### config.mk
export PLATFORM = asap7
export DESIGN_NAME = spi_mult_sequencer_flat
export DESIGN_NICKNAME = d
export VERILOG_FILES = /design/src/rtl/spi_mult_sequencer_if.sv /design/src/rtl/spi_mult_sequencer.sv /design/src/flat_wrapper.sv
export SDC_FILE = /design/constraint.sdc
export NUM_CORES = 1
export LEC_CHECK = 0
export ABC_AREA = 1
export BUFFER_PORTS_ARGS = -buffer_cell BUFx2_ASAP7_75t_R
export CORE_MARGIN = 2
export CORE_UTILIZATION = 48
export CORNER = TC
export DETAILED_ROUTE_END_ITERATION = 6
export GPL_ROUTABILITY_DRIVEN = 1
export PLACE_DENSITY = 0.75
export SLEW_MARGIN = 20
export SYNTH_ARGS = -nofsm -noshare
export SYNTH_HDL_FRONTEND = slang
export SYNTH_SLANG_ARGS = --single-unit
export TNS_END_PERCENT = 50
### constraint.sdc
# times in ps, capacitances in fF
create_clock -name clk -period 220 [get_ports clk]
set_input_delay 22 -clock clk [delete_from_list [all_inputs] [get_ports clk]]
set_output_delay 22 -clock clk [all_outputs]
set_load 10 [all_outputs]
### src/rtl/spi_mult_sequencer_if.sv
// ---------------------------------------------------------------------------
// spi_mult_sequencer_if
// Bundles the frame-control signals between the SPI multiplier sequencer and
// its surroundings (SCLK/CS conditioner, shift register, multiplier).
//
// Signals:
//   cs_n        conditioned chip select, active low          (to sequencer)
//   sclk_pe     one-clk pulse per conditioned SCLK rise        (to sequencer)
//   mult_done   multiplier result valid, level or pulse        (to sequencer)
//   sr_mode     shift register mode 00 HOLD/01 SHIFT/10 PLOAD  (from sequencer)
//   mult_start  one-clk multiplier start pulse                 (from sequencer)
//   miso_en     MISO output buffer enable                      (from sequencer)
//   busy        high whenever the sequencer is not idle        (from sequencer)
//   err_timeout sticky multiplier-timeout flag                 (from sequencer)
//   state_dbg   current FSM state encoding, for observation    (from sequencer)
//
// Handshake: there is no valid/ready pair here. Every input is sampled on the
// rising clk edge; sclk_pe and mult_done are acted on only in the states that
// consume them, and cs_n high always returns the sequencer to idle.
//
// Modports: slave = sequencer side, master = driving environment.
// ---------------------------------------------------------------------------
interface spi_mult_sequencer_if;
  logic       cs_n;
  logic       sclk_pe;
  logic       mult_done;
  logic [1:0] sr_mode;
  logic       mult_start;
  logic       miso_en;
  logic       busy;
  logic       err_timeout;
  logic [2:0] state_dbg;

  modport slave (
    input  cs_n, sclk_pe, mult_done,
    output sr_mode, mult_start, miso_en, busy, err_timeout, state_dbg
  );

  modport master (
    output cs_n, sclk_pe, mult_done,
    input  sr_mode, mult_start, miso_en, busy, err_timeout, state_dbg
  );
endinterface

### src/rtl/spi_mult_sequencer.sv
// ---------------------------------------------------------------------------
// spi_mult_sequencer
// Transaction controller for the SPI multiplier peripheral. Within one
// chip-select frame it shifts in two packed operands, pulses the multiplier
// start, waits for done, parallel-loads the product and shifts it out with
// the MISO buffer enabled.
//
// Ports:
//   clk     system clock, all state changes on the rising edge
//   rst_n   synchronous active-low reset
//   io_bus  spi_mult_sequencer_if.slave (cs_n, sclk_pe, mult_done in;
//           sr_mode, mult_start, miso_en, busy, err_timeout, state_dbg out)
//
// Parameters:
//   OP_WIDTH      operand width; a frame is FRAME = 2*OP_WIDTH bits each way
//   MULT_TIMEOUT  clk cycles allowed in WAIT (timeout build only)
//
// Optional feature macro: SPI_MULT_TIMEOUT_EN
//   Defined   : WAIT counts clocks; no done by MULT_TIMEOUT cycles -> ERR.
//   Undefined : WAIT lasts until done or abort; err_timeout tied low.
//
// All outputs are registers loaded from a decode of the next state, so each
// output is a pure function of the state it is presented alongside.
// ---------------------------------------------------------------------------
module spi_mult_sequencer #(
  parameter int OP_WIDTH     = 4,
  parameter int MULT_TIMEOUT = 32
) (
  input  logic                  clk,
  input  logic                  rst_n,
  spi_mult_sequencer_if.slave   io_bus
);

  localparam int FRAME = 2 * OP_WIDTH;
  localparam int CNT_W = $clog2(FRAME) + 1;

  localparam logic [1:0] SR_HOLD  = 2'b00;
  localparam logic [1:0] SR_SHIFT = 2'b01;
  localparam logic [1:0] SR_PLOAD = 2'b10;

  typedef enum logic [2:0] {
    S_IDLE  = 3'd0,
    S_RX    = 3'd1,
    S_START = 3'd2,
    S_WAIT  = 3'd3,
    S_LOAD  = 3'd4,
    S_TX    = 3'd5,
    S_DONE  = 3'd6,
    S_ERR   = 3'd7
  } state_t;

  state_t           r_state;
  state_t           w_next_state;
  logic [CNT_W-1:0] r_bit_cnt;
  logic [CNT_W-1:0] w_bit_cnt_nxt;

  logic [1:0]       r_sr_mode;
  logic             r_mult_start;
  logic             r_miso_en;
  logic             r_busy;
  logic             r_err_timeout;

  logic [1:0]       w_sr_mode_nxt;
  logic             w_last_bit;

`ifdef SPI_MULT_TIMEOUT_EN
  localparam int WAIT_W = $clog2(MULT_TIMEOUT + 1);
  logic [WAIT_W-1:0] r_wait_cnt;
  logic [WAIT_W-1:0] w_wait_cnt_nxt;
`endif

  // The frame's final bit: sclk_pe arriving with bit_cnt at FRAME-1.
  assign w_last_bit = io_bus.sclk_pe && (r_bit_cnt == CNT_W'(FRAME - 1));

  // -------------------------------------------------------------------------
  // Next-state and counter logic
  // -------------------------------------------------------------------------
  always_comb begin
    w_next_state  = r_state;
    w_bit_cnt_nxt = r_bit_cnt;
`ifdef SPI_MULT_TIMEOUT_EN
    w_wait_cnt_nxt = r_wait_cnt;
`endif

    // cs_n deasserted aborts every non-idle state and outranks sclk_pe and
    // mult_done arriving in the same cycle.
    if ((r_state != S_IDLE) && io_bus.cs_n) begin
      w_next_state = S_IDLE;
    end else begin
      case (r_state)
        S_IDLE: begin
          if (!io_bus.cs_n) begin
            w_next_state  = S_RX;
            w_bit_cnt_nxt = '0;
          end
        end

        S_RX: begin
          if (io_bus.sclk_pe) begin
            // Counter is one bit wider than needed to index FRAME, so this
            // increment cannot wrap inside a frame.
            w_bit_cnt_nxt = r_bit_cnt + CNT_W'(1);
            if (w_last_bit) begin
              w_next_state = S_START;
            end
          end
        end

        S_START: begin
          w_next_state = S_WAIT;
`ifdef SPI_MULT_TIMEOUT_EN
          w_wait_cnt_nxt = '0;
`endif
        end

        S_WAIT: begin
`ifdef SPI_MULT_TIMEOUT_EN
          if (r_wait_cnt != WAIT_W'(MULT_TIMEOUT)) begin
            w_wait_cnt_nxt = r_wait_cnt + WAIT_W'(1);
          end
          // A done landing on the timeout cycle still wins.
          if (io_bus.mult_done) begin
            w_next_state = S_LOAD;
          end else if (r_wait_cnt >= WAIT_W'(MULT_TIMEOUT - 1)) begin
            w_next_state = S_ERR;
          end
`else
          if (io_bus.mult_done) begin
            w_next_state = S_LOAD;
          end
`endif
        end

        S_LOAD: begin
          w_next_state  = S_TX;
          w_bit_cnt_nxt = '0;
        end

        S_TX: begin
          if (io_bus.sclk_pe) begin
            w_bit_cnt_nxt = r_bit_cnt + CNT_W'(1);
            if (w_last_bit) begin
              w_next_state = S_DONE;
            end
          end
        end

        // DONE and ERR park until cs_n rises (handled by the abort branch).
        S_DONE:  w_next_state = S_DONE;
        S_ERR:   w_next_state = S_ERR;
        default: w_next_state = S_IDLE;
      endcase
    end
  end

  // Shift-register mode decode for the state being entered.
  always_comb begin
    w_sr_mode_nxt = SR_HOLD;
    case (w_next_state)
      S_RX, S_TX: w_sr_mode_nxt = SR_SHIFT;
      S_LOAD:     w_sr_mode_nxt = SR_PLOAD;
      default:    w_sr_mode_nxt = SR_HOLD;
    endcase
  end

  // -------------------------------------------------------------------------
  // State, counters and registered outputs
  // -------------------------------------------------------------------------
  always_ff @(posedge clk) begin
    if (!rst_n) begin
      r_state      <= S_IDLE;
      r_bit_cnt    <= '0;
      r_sr_mode    <= SR_HOLD;
      r_mult_start <= 1'b0;
      r_miso_en    <= 1'b0;
      r_busy       <= 1'b0;
    end else begin
      r_state      <= w_next_state;
      r_bit_cnt    <= w_bit_cnt_nxt;
      r_sr_mode    <= w_sr_mode_nxt;
      r_mult_start <= (w_next_state == S_START);
      r_miso_en    <= (w_next_state == S_TX);
      r_busy       <= (w_next_state != S_IDLE);
    end
  end

`ifdef SPI_MULT_TIMEOUT_EN
  always_ff @(posedge clk) begin
    if (!rst_n) begin
      r_wait_cnt <= '0;
    end else begin
      r_wait_cnt <= w_wait_cnt_nxt;
    end
  end

  // Sticky: set on entering ERR, survives the abort back to IDLE, and is
  // cleared only when the next frame enters RX.
  always_ff @(posedge clk) begin
    if (!rst_n) begin
      r_err_timeout <= 1'b0;
    end else if (w_next_state == S_ERR) begin
      r_err_timeout <= 1'b1;
    end else if ((r_state == S_IDLE) && (w_next_state == S_RX)) begin
      r_err_timeout <= 1'b0;
    end
  end
`else
  always_ff @(posedge clk) begin
    r_err_timeout <= 1'b0;
  end
`endif

  assign io_bus.sr_mode     = r_sr_mode;
  assign io_bus.mult_start  = r_mult_start;
  assign io_bus.miso_en     = r_miso_en;
  assign io_bus.busy        = r_busy;
  assign io_bus.err_timeout = r_err_timeout;
  assign io_bus.state_dbg   = r_state;

endmodule

### src/flat_wrapper.sv
// flat-port wrapper written by rule: the top's interface ports become plain ports
module spi_mult_sequencer_flat 
#(
  parameter int OP_WIDTH     = 4,
  parameter int MULT_TIMEOUT = 32
)
  (clk, rst_n, io_bus_cs_n, io_bus_sclk_pe, io_bus_mult_done, io_bus_sr_mode, io_bus_mult_start, io_bus_miso_en, io_bus_busy, io_bus_err_timeout, io_bus_state_dbg);
  spi_mult_sequencer_if io_bus_i ();
  input  logic clk;
  input  logic rst_n;
  input wire logic [$bits(io_bus_i.cs_n)-1:0] io_bus_cs_n;
  input wire logic [$bits(io_bus_i.sclk_pe)-1:0] io_bus_sclk_pe;
  input wire logic [$bits(io_bus_i.mult_done)-1:0] io_bus_mult_done;
  output wire logic [$bits(io_bus_i.sr_mode)-1:0] io_bus_sr_mode;
  output wire logic [$bits(io_bus_i.mult_start)-1:0] io_bus_mult_start;
  output wire logic [$bits(io_bus_i.miso_en)-1:0] io_bus_miso_en;
  output wire logic [$bits(io_bus_i.busy)-1:0] io_bus_busy;
  output wire logic [$bits(io_bus_i.err_timeout)-1:0] io_bus_err_timeout;
  output wire logic [$bits(io_bus_i.state_dbg)-1:0] io_bus_state_dbg;
  assign io_bus_i.cs_n = io_bus_cs_n;
  assign io_bus_i.sclk_pe = io_bus_sclk_pe;
  assign io_bus_i.mult_done = io_bus_mult_done;
  assign io_bus_sr_mode = io_bus_i.sr_mode;
  assign io_bus_mult_start = io_bus_i.mult_start;
  assign io_bus_miso_en = io_bus_i.miso_en;
  assign io_bus_busy = io_bus_i.busy;
  assign io_bus_err_timeout = io_bus_i.err_timeout;
  assign io_bus_state_dbg = io_bus_i.state_dbg;
  spi_mult_sequencer #(.OP_WIDTH(OP_WIDTH), .MULT_TIMEOUT(MULT_TIMEOUT)) u_core (.clk(clk), .rst_n(rst_n), .io_bus(io_bus_i));
endmodule
==> results.txt, run 1 <==
Slowest library cell on the worst path: DFFHQNx1
Critical R2R Launch: u_core.io_bus.state_dbg[0]
CTS tree: done
Required @ worst endpoint: 198 ps
CP arrival: 193 ps
Final Worst Setup Slack: 5.48 ps
Vias per cell: 4.82
Critical Path End Type: primary output
FF+latch count, synth: 12
Setup violators final: 0
Hold wc startpoint: rst_n
GRT Util Overall: 2.97%
Fin crit period: 215 ps
CP Class: reg2out
Final GP Congestion: 0.526
Die area: 70.6 sq um
Fin crit share: 97.5%
Worst Skew: 2.32 ps
Worst reg2reg path endpoint: u_core.io_bus.sr_mode[1]
CP max FO: 3
H-tree levels: 1
DR WL/cell: 1.24 microns
Max Freq: 4660 MHz
Reg clk slew, reported paths: 22 ps
Core area: 17.5 sq um
Port Buffers: 12
Pre-CTS WS: 11.1 ps
Warnings, synthesis: 1
Multi-input gate area: 4.71 sq um
R2r setup slk: 10 ps
Most common cell after layout, fill and taps aside: BUFx2
RSZ-0062 raised after global routing: no
Nets@finish: 97
FF/Latch Area: 3.51 sq um
Routed Antenna Nets: 0
First-pass GRT wire length: 255 microns
DRT Pass-1 Iters: 2
Clock buffer depth: 2
Top cells by area, synth: DFFHQNx1 (38%), NOR2x1 (8.5%), AOI21x1 (6.3%), OAI21x1 (6.3%), NAND2x1 (5.6%)
Register area share after synthesis: 37.6%
Root Driver: BUFx2
DRC: 0
Synthesized area: 9.30 sq um
Largest net degree at the start of global routing: 8
Hold path endpoint: u_core.r_bit_cnt[1]
Initial Utilization: 53.2%
Die Wd: 8.40 microns
Slew margin rel.: 83.9%
Final setup TNS: 0 ps
Critical Path Start Type: register
Synth area leader: DFFHQNx1
R2R depth: 7
Vias in the first global route: 583
# hold bufs at CTS: 0
Iteration-0 DRC Markers: 24
Post-CTS setup buffers: 0
Vias: 583
Hold WC Path Type: in2reg
# IOs: 14
Worst-Margin Slew: 51.6 ps
Power density cells: 11300 nW/um^2
Final Max Tran Viols: 0
Area growth syn-to-layout: 22.6%
Max-cap violations: 0
Critical path, cell by cell: BUFx3 -> INVx3 -> BUFx2
DIE HEIGHT: 8.40 microns
Worst path max stage delay: 68 ps
VDD IR-drop max: 2.91 mV
Unique masters post-synth: 23
Worst skew pair latency: 41 ps
Fin util: 65.2%
Share of cells above drive strength 1: 39.6%
Leak: 9.62 nW
Mapped Cells: 74
Ant. Diodes: 0
Hold path cells: 2
Syn avg cell area: 0.126 sq um
Status: finished, final reports clean
Synthesized Nets: 79
Yosys top cell area share: 37.6%
Core Rows: 15
Commonest cells after routing, fill and taps aside: BUFx2 (16), INVx1 (11), DFFHQNx1 (11)
Post-Route WL: 150 microns
TritonCTS sink count: 12
Endpoints failing hold: 0
Post-cts resize count: 0
Detail Placement HPWL: 132 microns
Cts bufs inserted: 3
GR Overflow Total: 0
Fillers: 106
[critical path: cells and delay by family (launching register included)]
kind,cells,cell delay (ps)
flops,1,68
buf+inv,3,82
[worst max path at each step]
stage | start | end | depth (start not counted)
2_1_floorplan | u_core.io_bus.state_dbg[1] | u_core.io_bus.miso_en | 7
3_3_place_gp | u_core.io_bus.state_dbg[1] | u_core.io_bus.sr_mode[1] | 7
3_5_place_dp | u_core.io_bus.state_dbg[1] | u_core.io_bus.sr_mode[1] | 7
4_1_cts | u_core.io_bus.state_dbg[0] | io_bus_state_dbg[0] | 3
5_1_grt | u_core.io_bus.state_dbg[0] | io_bus_state_dbg[0] | 3
6_report | u_core.io_bus.state_dbg[0] | io_bus_state_dbg[0] | 3
[stage by stage]
stage	power [mW]	std cells	hold WS [ps]	cell area [sq um]
3_5_place_dp	0.0909	117	50.8	11.1
6_report	0.128	121	4.38	11.4
4_1_cts	0.128	121	4.00	11.4
5_1_grt	0.132	121	4.27	11.4
3_3_place_gp	0.0907	117	50.8	11.1
2_1_floorplan	0.0864	74	24.6	9.32
[area by class of cell]
cell class | count | area share (%)
multi-input combinational | 43 | 41.3
sequential | 12 | 30.8
timing repair buffer | 15 | 9.97
tap | 30 | 7.67
inverter | 16 | 7.29
clock buffer | 4 | 2.56
tie | 1 | 0.384
[per-layer routing]
| metal | share of wire [%] | global-route usage (%) | vias up | routed length, microns |
|---|---|---|---|---|
| M7 | 0 | 0 | - | 0 |
| M1 | - | - | 256 | - |
| M5 | 3.3 | 1.56 | 0 | 5 |
| M6 | 0 | 0 | 0 | 0 |
| M4 | 15 | 2.54 | 8 | 22 |
| M3 | 47 | 5.42 | 25 | 70 |
| M2 | 35 | 5.21 | 294 | 52 |
[registers in the layout, indices dropped and copies added, names as in the netlist]
| signal | flops |
|---|---|
| u_core.io_bus.state_dbg | 3 |
| u_core.io_bus.miso_en | 1 |
| u_core.io_bus.busy | 1 |
| u_core.r_bit_cnt | 4 |
| u_core.io_bus.mult_start | 1 |
| u_core.io_bus.sr_mode | 2 |
[cell families after synthesis]
kind of cell,count (synthesis),share of synthesized area (%)
other,1,0.470
buffers and inverters,18,11.3
AO/OA/AOI/OAI,14,16.8
AND/OR/NAND/NOR,29,33.9
flip-flops,12,37.6
[power breakdown]
group	internal, mW	switching, mW
combinational	0.00703	0.0150
clock	0.0184	0.0216
sequential	0.0653	0.000823
total	0.0908	0.0375
[synthesized netlist by cell type]
| master | number |
|---|---|
| DFFHQNx1 | 12 |
| INVx1 | 11 |
| NOR2x1 | 9 |
| NAND2x1 | 6 |
| AOI21x1 | 5 |
| OAI21x1 | 5 |
| AND2x2 | 3 |
| AND3x1 | 3 |
| INVx2 | 2 |
| INVx3 | 2 |
| NOR2x2 | 2 |
| NOR3x1 | 2 |
| OA21x2 | 2 |
| AND3x2 | 1 |
| AO21x1 | 1 |
| AO21x2 | 1 |
| BUFx2 | 1 |
| BUFx6f | 1 |
| INVx4 | 1 |
| NAND2x2 | 1 |
| NAND3x1 | 1 |
| NOR3x2 | 1 |
| TIELOx1 | 1 |
(Power assumes the default switching activity.)
==> run 2: changes to the inputs <==
- PLACE_DENSITY: 0.75 -> 0.8
- clock period: 220 -> 190 ps (I/O delays scaled with it)
==> run 2 against run 1 <==
The flow now finishes with violations (setup timing). Final area grew 16%. Clock-buffer cell count unchanged. Wire length rose by 26%. First-iteration DRC count shrank 13%. Setup slack got worse by 21 ps. Cell count up 11%. Sequential cell count is the same. Global-route usage rose by 0.77 points. Critical path depth grew 2. Sequential share of layout area is 4.2 points lower. Critical endpoint is now u_core.r_bit_cnt[2]. Largest cell class unchanged. Largest power group unchanged. Highest routed layer unchanged.
==> results.txt, run 2 (synthesis results as in run 1) <==
Worst-Margin Slew: 51.0 ps (was 51.6 ps)
Required @ worst endpoint: 223 ps (was 198 ps)
Inst Count DP: 125 (was 117)
Non-filler cells, final: 134 (was 121)
Crit. path cell count: 5 (was 3)
Failing checks: setup timing
Most common cell after layout, fill and taps aside: BUFx2 (unchanged)
DRC: 0 (unchanged)
RSZ-0062 raised after global routing: yes (was no)
Final Worst Setup Slack: -15.4 ps (was 5.48 ps)
Critical Path End Type: register (was primary output)
CP max FO: 4 (was 3)
CP Buf/Inv Count: 1 (was 3)
GR Overflow Total: 0 (unchanged)
Slowest library cell on the worst path: DFFHQNx2 (was DFFHQNx1)
CP arrival: 239 ps (was 193 ps)
R2R depth: 5 (was 7)
Share of cells above drive strength 1: 48.1% (was 39.6%)
Reg clk slew, reported paths: 25 ps (was 22 ps)
Post-Route WL: 189 microns (was 150 microns)
Final Cell Area: 13.2 sq um (was 11.4 sq um)
Routed M4 length: 26 microns (was 22 microns)
Vias in the first global route: 669 (was 583)
Clock buffer depth: 2 (unchanged)
Setup violators final: 11 (was 0)
Worst path max stage delay: 82 ps (was 68 ps)
Fin crit share: 108%
Max-cap violations: 0 (unchanged)
Hold slack final: 3.56 ps (was 4.38 ps)
DIE HEIGHT: 8.40 microns (unchanged)
H-tree levels: 1 (unchanged)
Dpl cell area: 12.0 sq um (was 11.1 sq um)
First-pass GRT wire length: 322 microns (was 255 microns)
R2r setup slk: -15 ps (was 10 ps)
Iteration-0 DRC Markers: 21 (was 24)
Critical Path Start Type: register (unchanged)
Die Wd: 8.40 microns (unchanged)
DR WL M3: 88 microns (was 70 microns)
VDD IR-drop max: 5.64 mV (was 2.91 mV)
Hold path cells: 2 (unchanged)
Vias per cell: 4.96 (was 4.82)
CP delay by family, top: flip-flops (was buffers and inverters)
Final GP Congestion: 0.532 (was 0.526)
Cts bufs inserted: 3 (unchanged)
Slew margin rel.: 84.1% (was 83.9%)
Leak: 13.5 nW (was 9.62 nW)
Fin util: 75.5% (was 65.2%)
Vias: 664 (was 583)
Status: complete, but fails checks (was finished, final reports clean)
Port Buffers: 12 (unchanged)
Fin crit period: 205 ps
Worst Skew: 3.01 ps (was 2.32 ps)
Critical path, cell by cell: NAND2x1 -> AOI21x1 -> INVx3 -> AO21x2 -> AND3x2 (was BUFx3 -> INVx3 -> BUFx2)
CP Class: reg2reg (was reg2out)
Largest net degree at the start of global routing: 8 (unchanged)
Final Power: 161 uW (was 128 uW)
Power density cells: 12200 nW/um^2 (was 11300 nW/um^2)
GRT Util Overall: 3.74% (was 2.97%)
Core Rows: 15 (unchanged)
Core area: 17.5 sq um (unchanged)
Routed Antenna Nets: 0 (unchanged)
Largest register FFs: 4 (unchanged)
Detail Placement HPWL: 135 microns (was 132 microns)
WL M2: 65 microns (was 52 microns)
Die area: 70.6 sq um (unchanged)
Hold WC Path Type: in2reg (unchanged)
Nets@finish: 110 (was 97)
Ant. Diodes: 0 (unchanged)
Worst skew pair latency: 42 ps (was 41 ps)
Endpoints failing hold: 0 (unchanged)
DRT Pass-1 Iters: 3 (was 2)
Max Freq: 4870 MHz
Final Max Tran Viols: 0 (unchanged)
Top sig layer: M5 (unchanged)
Initial Utilization: 53.2% (unchanged)
DR WL/cell: 1.41 microns (was 1.24 microns)
# IOs: 14 (unchanged)
TritonCTS sink count: 12 (unchanged)
Commonest cells after routing, fill and taps aside: BUFx2 (14), BUFx3 (12), INVx1 (11), DFFHQNx1 (11), NOR2x1 (8) (was BUFx2 (16), INVx1 (11), DFFHQNx1 (11))
Area growth syn-to-layout: 42.0% (was 22.6%)
CTS tree: done (unchanged)
Biggest register: u_core.r_bit_cnt (unchanged)
Root Driver: BUFx2 (unchanged)
[run 2: changes by cell type in the layout (fill, tap and decap cells not counted), sizes merged]
cell / change
BUF: +13
[run 2: metrics by stage]
| step | setup WS (ps) | TNS (ps) |
|---|---|---|
| global placement | -13.8 | -67.4 |
| floorplan | -20.5 | -108 |
| CTS | -12.1 | -73.7 |
| global route | -21.4 | -162 |
| detailed placement | -16.5 | -80.8 |
| finish | -15.4 | -103 |
[run 2: area by class of cell]
type	instances	area (sq um)
flip-flops and latches	12	3.51
inverters	16	0.860
well taps	30	0.875
repair buffers	28	2.81
clock buffers	4	0.335
tie cells	1	0.0437
fillers	81	4.29
multi-input cells	43	4.77
[run 2: path summary, 6_finish.rpt]
check / startpoint / end
max: u_core.io_bus.state_dbg[1] / u_core.r_bit_cnt[2]
min: io_bus_cs_n / u_core.io_bus.busy
max reg2reg: u_core.io_bus.state_dbg[1] / u_core.r_bit_cnt[2]
min reg2reg: u_core.r_bit_cnt[1] / u_core.r_bit_cnt[1]
[run 2: timing repair]
action / 4_1_cts / 5_1_grt
hold buffers: 2 / 0
endpoints found under the setup margin: 10 / 13
setup buffers: 3 / 0
pin swaps: 4 / 5
endpoints found under the hold margin: 2 / 0
resized for setup: 10 / 1
[run 2: power breakdown]
part	internal, mW	switching [mW]	total [mW]
registers	0.0756	0.000765	0.0763
clock network	0.0258	0.0262	0.0520
logic	0.0132	0.0193	0.0326
[run 2: routing by layer]
layer	vias up	GRT usage, %
M7	-	0
M4	9	3.01
M2	346	6.80
M3	27	7.03
M6	0	0
M5	0	1.61
M1	282	-
==> run 3: changes to the inputs <==
- CORE_MARGIN: 2 -> unset
- GPL_TIMING_DRIVEN: unset -> 0
==> run 3 against run 2 <==
The flow still finishes with violations (setup timing). Setup slack lost 6.6 ps. Sequential cell count did not move. Worst hold slack gained 0.99 ps. Utilization is 9.1 points lower. Die area is 42% lower. Via count decreased by 2.9%. Clock-buffer cell count unchanged. Clock skew grew 0.64 ps. Critical endpoint is now io_bus_state_dbg[1].
==> results.txt, run 3 (synthesis results as in run 1) <==
Ant. Diodes: 0 (unchanged)
GR Util M2: 7.05% (was 6.80%)
Critical Path End Type: primary output (was register)
Hold wc startpoint: io_bus_cs_n (unchanged)
# IOs: 14 (unchanged)
Final GP Congestion: 0.465 (was 0.532)
CP arrival: 193 ps (was 239 ps)
Max-cap violations: 0 (unchanged)
Largest register FFs: 4 (unchanged)
Worst path max stage delay: 77 ps (was 82 ps)
Root Driver: BUFx2 (unchanged)
Vias in the first global route: 616 (was 669)
Dpl cell area: 11.2 sq um (was 12.0 sq um)
Die area: 41.0 sq um (was 70.6 sq um)
Critical Path Start Type: register (unchanged)
GR peak layer: M3 (unchanged)
Share of cells above drive strength 1: 47.0% (was 48.1%)
Hold WC Path Type: in2reg (unchanged)
Fillers: 104 (was 81)
DR WL/cell: 1.04 microns (was 1.41 microns)
M4 usage: 2.45% (was 3.01%)
Max Freq: 4720 MHz (was 4870 MHz)
Port Buffers: 12 (unchanged)
FF/Latch Area: 3.51 sq um (unchanged)
Die Wd: 6.40 microns (was 8.40 microns)
Detail Placement HPWL: 108 microns (was 135 microns)
GR Util M3: 9.95% (was 7.03%)
Required @ worst endpoint: 171 ps (was 223 ps)
H-tree levels: 1 (unchanged)
Worst skew pair latency: 42 ps (about the same)
Fin crit period: 212 ps (was 205 ps)
Fin crit share: 112% (was 108%)
Critical R2R Launch: u_core.io_bus.state_dbg[1] (unchanged)
Final Max Tran Viols: 0 (unchanged)
Initial Utilization: 49.2% (was 53.2%)
Cts bufs inserted: 3 (unchanged)
VDD IR-drop max: 4.22 mV (was 5.64 mV)
CP Class: reg2out (was reg2reg)
Largest net degree at the start of global routing: 8 (unchanged)
Post-Route WL: 137 microns (was 189 microns)
Vias per cell: 4.89 (was 4.96)
Vias: 645 (was 664)
Most common cell after layout, fill and taps aside: BUFx2 (unchanged)
Setup violators final: 9 (was 11)
Status: complete, but fails checks (unchanged)
Slowest library cell on the worst path: DFFHQNx2 (unchanged)
First-pass GRT wire length: 232 microns (was 322 microns)
Core Rows: 16 (was 15)
GR Overflow Total: 0 (unchanged)
Iteration-0 DRC Markers: 1 (was 21)
CTS tree: done (unchanged)
Endpoints failing hold: 0 (unchanged)
Worst reg2reg path endpoint: u_core.io_bus.sr_mode[1] (was u_core.r_bit_cnt[2])
Power density cells: 12500 nW/um^2 (was 12200 nW/um^2)
DIE HEIGHT: 6.40 microns (was 8.40 microns)
Final Worst Setup Slack: -21.9 ps (was -15.4 ps)
CP max FO: 4 (unchanged)
Failing checks: setup timing (unchanged)
Pre-CTS WS: -31.0 ps (was -16.5 ps)
RSZ-0062 raised after global routing: yes (unchanged)
Leak: 11.6 nW (was 13.5 nW)
Commonest cells after routing, fill and taps aside: BUFx2 (16), INVx1 (11), DFFHQNx1 (11) (was BUFx2 (14), BUFx3 (12), INVx1 (11), DFFHQNx1 (11), NOR2x1 (8))
TritonCTS sink count: 12 (unchanged)
Nets@finish: 106 (was 110)
Worst-Margin Slew: 50.7 ps (was 51.0 ps)
Final Cell Area: 12.6 sq um (was 13.2 sq um)
Clock buffer depth: 2 (unchanged)
R2r setup slk: -22 ps (was -15 ps)
Critical path, cell by cell: BUFx6f -> INVx5 -> BUFx2 (was NAND2x1 -> AOI21x1 -> INVx3 -> AO21x2 -> AND3x2)
GRT Util Overall: 4.31% (was 3.74%)
DRC: 0 (unchanged)
Worst Skew: 3.64 ps (was 3.01 ps)
Multi-input gate area: 4.83 sq um (was 4.77 sq um)
R2R depth: 8 (was 5)
Core area: 18.9 sq um (was 17.5 sq um)
DRT Pass-1 Iters: 2 (was 3)
Biggest register: u_core.r_bit_cnt (unchanged)
Reg clk slew, reported paths: 25 ps (about the same)
Routed Antenna Nets: 0 (unchanged)
Hold path endpoint: u_core.io_bus.busy (unchanged)
Hold path cells: 2 (unchanged)
Area growth syn-to-layout: 35.0% (was 42.0%)
CP Buf/Inv Count: 3 (was 1)
Fin util: 66.4% (was 75.5%)
Slew margin rel.: 84.1% (about the same)
CP delay by family, top: flip-flops (unchanged)
## run 3: cell count changes in the layout (fill, tap and decap cells not counted), sizes merged
cell	delta
BUF	-4
## run 3: final cells by class
cell class / instances / area share (%)
tie cells: 1 / 0.348
multi-input cells: 43 / 38.4
plain buffers: 2 / 1.74
flip-flops and latches: 12 / 28.0
inverters: 16 / 6.74
clock buffers: 4 / 2.67
well taps: 32 / 7.43
repair buffers: 22 / 14.6
## run 3: layer usage
layer,part of all wire [%],up-vias,routed length (microns)
M7,0,-,0
M6,0,0,0
M5,3.6,0,5
M4,11,11,15
M3,53,36,73
M2,31,324,43
M1,-,274,-
## run 3: worst max-delay path by stage
| stage | startpoint | endpoint | slack [ps] | depth (start not counted) |
|---|---|---|---|---|
| 4_1_cts | u_core.io_bus.state_dbg[1] | u_core.io_bus.sr_mode[1] | -22 | 8 |
| 5_1_grt | u_core.io_bus.state_dbg[1] | u_core.io_bus.sr_mode[1] | -28 | 8 |
| 3_3_place_gp | u_core.io_bus.state_dbg[1] | u_core.r_bit_cnt[2] | -31 | 5 |
| 2_1_floorplan | u_core.io_bus.state_dbg[1] | u_core.r_bit_cnt[2] | -21 | 5 |
| 3_5_place_dp | u_core.io_bus.state_dbg[1] | u_core.r_bit_cnt[2] | -31 | 5 |
| 6_report | u_core.io_bus.state_dbg[1] | io_bus_state_dbg[1] | -22 | 3 |
## run 3: repair_timing
item	4_1_cts	5_1_grt
hold endpoints to repair	0	2
gates cloned	0	0
hold buffers	0	2
resized for setup	2	2
setup buffers	6	2
setup endpoints to repair	12	13
pin swaps	4	2
## run 3: per-stage QoR
stage / TNS (ps) / hold WS [ps] / total power [mW] / cells
2_1_floorplan: -108 / 21.6 / 0.100 / 74
3_3_place_gp: -186 / 47.7 / 0.105 / 118
3_5_place_dp: -200 / 47.9 / 0.105 / 118
4_1_cts: -136 / 0.160 / 0.156 / 128
5_1_grt: -186 / 4.57 / 0.161 / 132
6_report: -128 / 4.55 / 0.157 / 132
## run 3: where the power goes
group / internal [mW] / switching, mW
Clock: 0.0258 / 0.0261
Combinational: 0.0110 / 0.0184
Sequential: 0.0756 / 0.000621
Total: 0.112 / 0.0450
## run 3: worst register-to-register path, stage delays in order, from the launching register on
cell and delay, ps:
DFFHQNx2 77, BUFx6f 28, INVx5 9, NOR2x2 11, INVx2 10, NOR3x1 17
NOR2x1 20, NAND2x1 16, NOR2x1 12
